`src/rtl/regfile_console.sv`:
```
// Register-file debug console: debounced byte-lane writes into a DATA_W x 2**ADDR_W
// bank, registered read-back, and a DIGITS-nibble display window chosen manually or
// by a free-running auto-scroll.
//
// Write interface: there is no ready/busy back-pressure. Each debounced press
// commits exactly one write on the edge that enters HELD, and wr_ack is high for
// the single cycle that follows that edge. Writes to reg 0 and to out-of-range
// lanes still acknowledge but leave the bank untouched.
module regfile_console #(
    parameter int DATA_W          = 32,
    parameter int ADDR_W          = 5,
    parameter int DIGITS          = 4,
    parameter int DEBOUNCE_CYCLES = 16,
    parameter int SCROLL_DIV      = 2**24,
    localparam int NLANE  = DATA_W / 8,
    localparam int NWIN   = DATA_W / (4 * DIGITS),
    localparam int LANE_W = (NLANE > 1) ? $clog2(NLANE) : 1,
    localparam int WIN_W  = (NWIN > 1) ? $clog2(NWIN) : 1
) (
    input  logic                  cu_clk,
    input  logic                  btn_reset,
    input  logic                  btn_write,
    input  logic [ADDR_W-1:0]     wr_addr,
    input  logic [LANE_W-1:0]     wr_lane,
    input  logic [7:0]            wr_byte,
    input  logic [ADDR_W-1:0]     rd_addr,
    input  logic [WIN_W-1:0]      win_sel,
    input  logic                  auto_scroll,
    output logic [DATA_W-1:0]     rd_data,
    output logic [4*DIGITS-1:0]   disp_value,
    output logic [WIN_W-1:0]      disp_win,
    output logic                  wr_ack
);

    localparam int DIGW  = 4 * DIGITS;
    localparam int CNT_W = $clog2(DEBOUNCE_CYCLES);
    localparam int SC_W  = $clog2(SCROLL_DIV);
    localparam logic [CNT_W-1:0] CNT_LAST = CNT_W'(DEBOUNCE_CYCLES - 1);
    localparam logic [SC_W-1:0]  SC_LAST  = SC_W'(SCROLL_DIV - 1);
    localparam logic [WIN_W-1:0] WIN_LAST = WIN_W'(NWIN - 1);

    // Debounce state is kept as a named enum so checkers can bind to it directly.
    typedef enum logic [1:0] {IDLE, PRESS, HELD, RELEASE} state_t;

    state_t              state;
    state_t              state_next;
    logic [CNT_W-1:0]    cnt;
    logic [CNT_W-1:0]    cnt_next;
    logic                fire;
    logic [1:0]          sync;
    logic                sb;
    logic [DATA_W-1:0]   regs [2**ADDR_W];
    logic [DATA_W-1:0]   merged;
    logic                lane_ok;
    logic                wr_en;
    logic [DATA_W-1:0]   rd_next;
    logic [SC_W-1:0]     scroll_cnt;

    assign sb = sync[1];

    // Two-flop synchroniser for the raw pushbutton.
    always_ff @(posedge cu_clk or negedge btn_reset) begin
        if (!btn_reset) sync <= 2'b00;
        else            sync <= {sync[0], btn_write};
    end

    // Debounce FSM state and shared stability counter.
    always_ff @(posedge cu_clk or negedge btn_reset) begin
        if (!btn_reset) begin
            state <= IDLE;
            cnt   <= '0;
        end else begin
            state <= state_next;
            cnt   <= cnt_next;
        end
    end

    // Next-state logic: the press must be stable for DEBOUNCE_CYCLES before firing,
    // and the release must be equally stable before another press is recognised.
    always_comb begin
        state_next = state;
        cnt_next   = cnt;
        fire       = 1'b0;
        case (state)
            IDLE: begin
                if (sb) begin
                    state_next = PRESS;
                    cnt_next   = '0;
                end
            end
            PRESS: begin
                if (!sb) begin
                    state_next = IDLE;
                end else if (cnt == CNT_LAST) begin
                    state_next = HELD;
                    fire       = 1'b1;
                end else begin
                    cnt_next = cnt + 1'b1;
                end
            end
            HELD: begin
                if (!sb) begin
                    state_next = RELEASE;
                    cnt_next   = '0;
                end
            end
            RELEASE: begin
                if (sb) begin
                    state_next = HELD;
                end else if (cnt == CNT_LAST) begin
                    state_next = IDLE;
                end else begin
                    cnt_next = cnt + 1'b1;
                end
            end
            default: state_next = IDLE;
        endcase
    end

    // Merge the new byte into the addressed register; lanes past the top are ignored.
    always_comb begin
        merged  = regs[wr_addr];
        lane_ok = 1'b0;
        for (int l = 0; l < NLANE; l++) begin
            if (wr_lane == LANE_W'(l)) begin
                merged[8*l +: 8] = wr_byte;
                lane_ok          = 1'b1;
            end
        end
    end

    assign wr_en = fire && lane_ok && (wr_addr != '0);

    // Read value forwards a same-edge write so rd_data shows post-write content.
    always_comb begin
        if (rd_addr == '0)                   rd_next = '0;
        else if (wr_en && wr_addr == rd_addr) rd_next = merged;
        else                                  rd_next = regs[rd_addr];
    end

    // Register bank; reg 0 is never written so it stays zero.
    always_ff @(posedge cu_clk or negedge btn_reset) begin
        if (!btn_reset) begin
            for (int r = 0; r < 2**ADDR_W; r++) regs[r] <= '0;
        end else if (wr_en) begin
            regs[wr_addr] <= merged;
        end
    end

    // Registered read data and one-cycle write acknowledge.
    always_ff @(posedge cu_clk or negedge btn_reset) begin
        if (!btn_reset) begin
            rd_data <= '0;
            wr_ack  <= 1'b0;
        end else begin
            rd_data <= rd_next;
            wr_ack  <= fire;
        end
    end

    // Window select: clamped manual choice, or prescaled auto-scroll from the current window.
    always_ff @(posedge cu_clk or negedge btn_reset) begin
        if (!btn_reset) begin
            disp_win   <= '0;
            scroll_cnt <= '0;
        end else if (!auto_scroll) begin
            scroll_cnt <= '0;
            disp_win   <= (win_sel > WIN_LAST) ? WIN_LAST : win_sel;
        end else if (scroll_cnt == SC_LAST) begin
            scroll_cnt <= '0;
            disp_win   <= (disp_win == WIN_LAST) ? '0 : disp_win + 1'b1;
        end else begin
            scroll_cnt <= scroll_cnt + 1'b1;
        end
    end

    // Window extraction for the seven-segment driver.
    always_comb begin
        disp_value = '0;
        for (int w = 0; w < NWIN; w++) begin
            if (disp_win == WIN_W'(w)) disp_value = rd_data[DIGW*w +: DIGW];
        end
    end

endmodule
```
`config.mk`:
```
export PLATFORM = ihp-sg13g2
export DESIGN_NAME = regfile_console
export DESIGN_NICKNAME = d
export VERILOG_FILES = /design/src/rtl/regfile_console.sv
export SDC_FILE = /design/constraint.sdc
export NUM_CORES = 2
export LEC_CHECK = 0
export ABC_CLOCK_PERIOD_IN_PS = 2800
export BUFFER_PORTS_ARGS = -buffer_cell sg13g2_buf_2
export CAP_MARGIN = 20
export CORE_UTILIZATION = 55
export DETAILED_ROUTE_END_ITERATION = 10
export GPL_TIMING_DRIVEN = 0
export HOLD_SLACK_MARGIN = 0.15
export PLACE_DENSITY = 0.82
export SLEW_MARGIN = 0
export SYNTH_ARGS = -nofsm -noshare
export SYNTH_HDL_FRONTEND = slang
export SYNTH_SLANG_ARGS = --single-unit
```
`constraint.sdc`:
```
create_clock -name cu_clk -period 2.8 [get_ports cu_clk]
set_input_delay 0.28 -clock cu_clk [delete_from_list [all_inputs] [get_ports cu_clk]]
set_output_delay 0.28 -clock cu_clk [all_outputs]
set_load 0.01 [all_outputs]
```
======== Yosys cells after proc, flatten, opt, wreduce, memory -nomap -nowiden ========
Index checks and enable logic that the tools add are counted.
Widths: inputs -> output; s select.
cells by class
  add/sub/neg operators ................... 3
  multipliers ............................. 0
  divide/modulo/power cells ............... 0
  order comparisons ....................... 3
  equal/unequal tests ..................... 16
  shift-type cells ........................ 0
  mux-type cells .......................... 41
  bitwise logic cells ..................... 2
  reductions and logical operators ........ 10
operator list
  operator               number
  $bwmux 1024            1
  $bmux 32 s5            2
  $mux 32                7
  $demux 32 s5           1
  $mux 24                2
  $mux 8                 4
  $add 24x1->24 const B  1
  $eq 24x24->1 const B   1
  $mux 4                 5
  $mux 16                1
  $pmux 4 s4             1
  $ge 6x6->1 const B     2
  $mux 2                 6
  $not 5->6              2
  $mux 1                 10
  $eq 2x2->1 const B     4
  $ne 2x2->1 const B     4
  $pmux 2 s4             1
  $reduce_and 4->1       2
  $lt 6x1->1 const B     1
  $ne 3x3->1 const B     2
  $eq 5x5->1             1
  $logic_not 5->1        1
  $reduce_bool 5->1      1
  7 further kinds        12
word-level totals
  register bits ........................... 1090
  latch bits .............................. 0
  memory bits (writable) .................. 0
  ROM bits ................................ 0
  input bits .............................. 25
  logic and storage cells ................. 114
  memories ................................ 0

======== Depth between registers and ports, before layout ========
  depth after elaboration ................. 10
  gate-level depth with buffers ........... 13

======== Least setup slack after synthesis ========
OpenSTA, ideal clock, no wires.
  path type ............................... in2reg
  from .................................... input wr_addr[0]
  to ...................................... register regs[483] (netlist name)
  setup time .............................. 124 ps
  arrival ................................. 1395 ps
  data required time ...................... 2676 ps
  path slack .............................. 1281 ps
  stages on the path ...................... 10
  buffers on the path ..................... 6
  cell sequence ........................... buf_16 > buf_16 > buf_8 > buf_4 > mux4_1 > a221oi_1 > a21o_1 > buf_8 > buf_4 > o21ai_1
between the ends
  longest elaborated chain between the ends .. 6
ends and longest elaborated chain
  what                                                                       RTL line  text
  from (decl)                                                                23        input logic [ADDR_W-1:0] wr_addr,
  $not 5->6 (implied by the code)                                            122, 146
  $ge 6x6->1 (implied by the code) (tied with other cells)                   146       regs[wr_addr] <= merged;
  $logic_and 1x1->1 (implied by the code) / $mux 32 (equally long branches)  146, 122
  $mux 32, on equally long branches                                          146, 122
  $demux 32 s5 / $mux 8 (equally long branches)                              146, 125
  $bwmux 1024                                                                146
  to (signal, indexed assignment)                                            146
  to (decl)                                                                  52        logic [DATA_W-1:0] regs [2**ADDR_W];
Several ways; a longest one is shown, not always the timed one. The select of a mux whose other input is x is not followed.
A chain may end at the register's enable or synchronous reset.

======== Final worst setup path ========
  from .................................... input wr_addr[1]
  to ...................................... register rd_data[3]
between the ends
  longest elaborated chain between the ends .. 7
ends and longest elaborated chain
  what                                         RTL line  text
  $not 5->6 (implied by the code)              122       merged = regs[wr_addr];
  $bmux 32 s5                                  122
  $mux 32 (implied by the code) (2 in series)  122
  $mux 8                                       125       if (wr_lane == LANE_W'(l)) begin
  $mux 32 *                                    137       else if (wr_en && wr_addr == rd_addr) rd_next = merged;
  $mux 32 *                                    136       if (rd_addr == '0) rd_next = '0;
  named net rd_next[3]                         56        logic [DATA_W-1:0] rd_next;
  to (signal assigned)                         156       rd_data <= rd_next;
  to (decl)                                    29        output logic [DATA_W-1:0] rd_data,
Mark *: on every way through the listed nets, which the timed path passes. The rest lies on a longest branch. The select of a mux whose other input is x is not followed.

==> results.json <==
{
  "first_global_vias": 53747,
  "max_slew.worst_pin.slew_ns": 1.11,
  "grt_max_degree": 17,
  "crit_path_end_kind": "flop",
  "crit_fanout": 8,
  "wirelength_um": 467000,
  "ant_nets": 0,
  "clock-root-buffer": "buf_16",
  "clkSlewWorstSetupHoldPaths_ns": 0.02,
  "crit_start": "wr_addr[1]",
  "nNetsFinal": 6336,
  "design_area_um2": 123000,
  "yosys_warnings": 1,
  "clock_skew_ns": 0.0125,
  "p_per_area_nw_per_um2": 316,
  "synth_cells": 5343,
  "htreeDepth": 5,
  "ys.flop_type": "dfrbpq_1",
  "drtIter0Drc": 12052,
  "initial_core_util_pct": 55.3,
  "metal2_usage_pct": 45.2,
  "synthTopCellsByArea": "dfrbpq_1 (48%), mux4_1 (13%), o21ai_1 (8.9%)",
  "cts-buffers-inserted": 182,
  "fmax_mhz": 322,
  "insertion_delay_ns": 0.43,
  "io_buffer_count": 62,
  "r2r-end": "regs[900]$_DFFE_PN0P_",
  "ys_ff_latch": 1058,
  "core_um2": 196000,
  "dp_cells": 6122,
  "reg2reg_from": "cnt[0]$_DFFE_PN0P_",
  "fill_cells": 8798,
  "dp.final_hpwl_um": 365000,
  "synth.distinct_cells": 39,
  "hold_violations": 0,
  "pin_count": 75,
  "slew_headroom_pct": 55.9,
  "failed_checks": "max-fanout violations, negative setup slack",
  "die_w_um": 479,
  "p_leak_nw": 5640,
  "grt_use_total_pct": 25.4,
  "syn_nets": 5368,
  "stdcell_count": 6321,
  "gp_congestion": 0.771,
  "syn_avg_cell_area_um2": 20.3,
  "r2r_slack_ns": 0.06,
  "syn_to_final_growth_pct": 13.5,
  "cts_tree": "built",
  "via_count": 61044,
  "arrival_ns": 3.30,
  "die_area_um2": 229000,
  "cts_sinks": 1058,
  "cp.required_ns": 3.00,
  "grt.busiest_layer": "Metal2",
  "setup_slack_ns": -0.303,
  "ys_seq_area_share_pct": 47.8,
  "use_metal3_pct": 36.4,
  "antenna_found_initial": 3,
  "synth_top_area_share_pct": 47.8,
  "netlist_area_um2": 108000,
  "path_class": "in2reg",
  "min_path_type": "reg2reg",
  "rr_worst_depth": 14,
  "grt_overflow": 0,
  "first_pass_iters": 10,
  "drv_fanout": 1,
  "finalMaxSlewViolations": 0,
  "vias_per_cell": 9.66,
  "clock_path_buffers": 4,
  "ir_drop_mv": 18.3,
  "layout_worst_path_cycle_share_pct": 111,
  "fin_util_pct": 62.7,
  "finalSetupViolCount": 296,
  "min_period_ns": 3.10,
  "cp-start-kind": "input port",
  "drc_errors": 0,
  "drive_above_1_share_pct": 14.6,
  "rsz0062_at_grt": "no",
  "grt_pass1_wl_um": 600000,
  "die_h_um": 479,
  "use_metal4_pct": 16.5,
  "cap_violations": 0,
  "outcome": "finished with violations",
  "cp-endpoint": "rd_data[3]$_DFF_PN0_",
  "rows": 117,
  "placed_cell_area_um2": 114000,
  "yosys.area.top_type": "dfrbpq_1",
  "avgRoutedWirePerCell_um": 73.9,
  "nWellTaps": 0
}
-- registers in the layout, indices dropped and copies added (netlist names) --
register,cells
scroll_cnt,24
cnt,4
wr_ack,1
disp_win,1
regs,992
rd_data,32
sync,2
state,2
-- cells in the final DEF (no fill, tap or decap), types with 48 or more instances in the layout --
master,n
nand2b_1,51
buf_4,222
dfrbpq_1,1058
nor2_1,116
buf_16,226
o21ai_1,1066
mux2_1,265
mux4_1,367
nand3_1,166
nand2_1,1076
and2_1,48
buf_8,224
a221oi_1,64
buf_2,222
a22oi_1,122
buf_1,709
-- worst max-delay path: stages --
cell,delay (ns)
buf_8,0.07
buf_16,0.08
buf_8,0.12
buf_16,0.11
buf_8,0.15
buf_8,0.14
buf_4,0.24
buf_4,0.19
buf_4,0.21
mux4_1,0.27
a221oi_1,0.40
a21o_1,0.23
buf_8,0.11
buf_8,0.10
buf_2,0.22
o21ai_1,0.31
-- worst min path at each step --
| stage | from | to | slack [ns] | cells after the start |
|---|---|---|---|---|
| 6_report | sync[0]$_DFF_PN0_ | sync[1]$_DFF_PN0_ | 0.20 | 0 |
| 5_1_grt | sync[0]$_DFF_PN0_ | sync[1]$_DFF_PN0_ | 0.21 | 0 |
| 4_1_cts | sync[0]$_DFF_PN0_ | sync[1]$_DFF_PN0_ | 0.20 | 0 |
| 3_5_place_dp | sync[0]$_DFF_PN0_ | sync[1]$_DFF_PN0_ | 0.19 | 0 |
| 3_3_place_gp | sync[0]$_DFF_PN0_ | sync[1]$_DFF_PN0_ | 0.20 | 0 |
| 2_1_floorplan | sync[0]$_DFF_PN0_ | sync[1]$_DFF_PN0_ | 0.18 | 0 |
-- final cells by class --
cell class              instances  area, um^2  area share (%)
repair buffers                784        6080            4.94
flip-flops and latches       1058       51800            42.1
multi-input cells            3631       45100            36.6
plain buffers                 636       11400            9.26
diodes                          6        32.7          0.0265
inverters                      18         103          0.0840
clock buffers                 188        8530            6.93
-- synth_stat cells, types with 5 or more instances --
cell type  number
or3_1          18
nor3_1         29
nand3_1       166
a221oi_1       64
mux4_1        367
nor4_1         24
xnor2_1        12
and2_1         48
buf_4         211
inv_1          15
nand4_1        39
nor2_1        116
nand2b_1       51
xor2_1         17
a21o_1         11
and3_1          7
or2_1           9
o21ai_1      1066
a21oi_1        46
nand2_1      1076
dfrbpq_1     1058
nand2_2         9
and4_1         22
a22oi_1       122
or4_1           5
buf_1          71
nor2b_1        26
buf_2          94
buf_16         38
buf_8         222
mux2_1        265
-- kinds of logic after synthesis --
| group | Yosys count | share of synthesized area [%] |
|---|---|---|
| AOI/OAI and AO/OA | 1310 | 11.5 |
| xor gates and xnor gates | 29 | 0.388 |
| buffers and inverters | 654 | 10.6 |
| DFF | 1058 | 47.8 |
| muxes | 632 | 17.3 |
| and+or+nand+nor | 1660 | 12.3 |
-- power by group --
part | switching (mW) | total (mW) | internal [mW]
combinational | 2.06 | 3.39 | 1.33
clock | 5.14 | 14.9 | 9.78
sequential | 0.0484 | 20.6 | 20.6
-- repair_timing --
item / 4_1_cts / 5_1_grt
setup buffers: 0 / 0
endpoints found under the hold margin: 10 / 0
gates resized for setup: 84 / 16
setup endpoints to repair: 1020 / 111
hold buffers: 5 / 0
pin swaps: 6 / 3
-- layer usage --
| layer | vias up | routed length (um) |
|---|---|---|
| Metal1 | 22382 | - |
| Metal2 | 27772 | 142000 |
| Metal3 | 8162 | 173000 |
| Metal4 | 2728 | 112000 |
| Metal5 | - | 39900 |
-- through the flow --
step	setup slack, ns	power [mW]	hold slack [ns]	setup TNS (ns)
floorplan	1.28	22.4	0.184	0
global placement	-10.99	24.3	0.196	-
detailed placement	-2.49	23.9	0.190	-1377.03
CTS	0.0000955	38.3	0.204	0
global route	0.00665	39.0	0.212	0
finish	-0.303	38.9	0.198	-20.64
(Power assumes the default switching activity.)
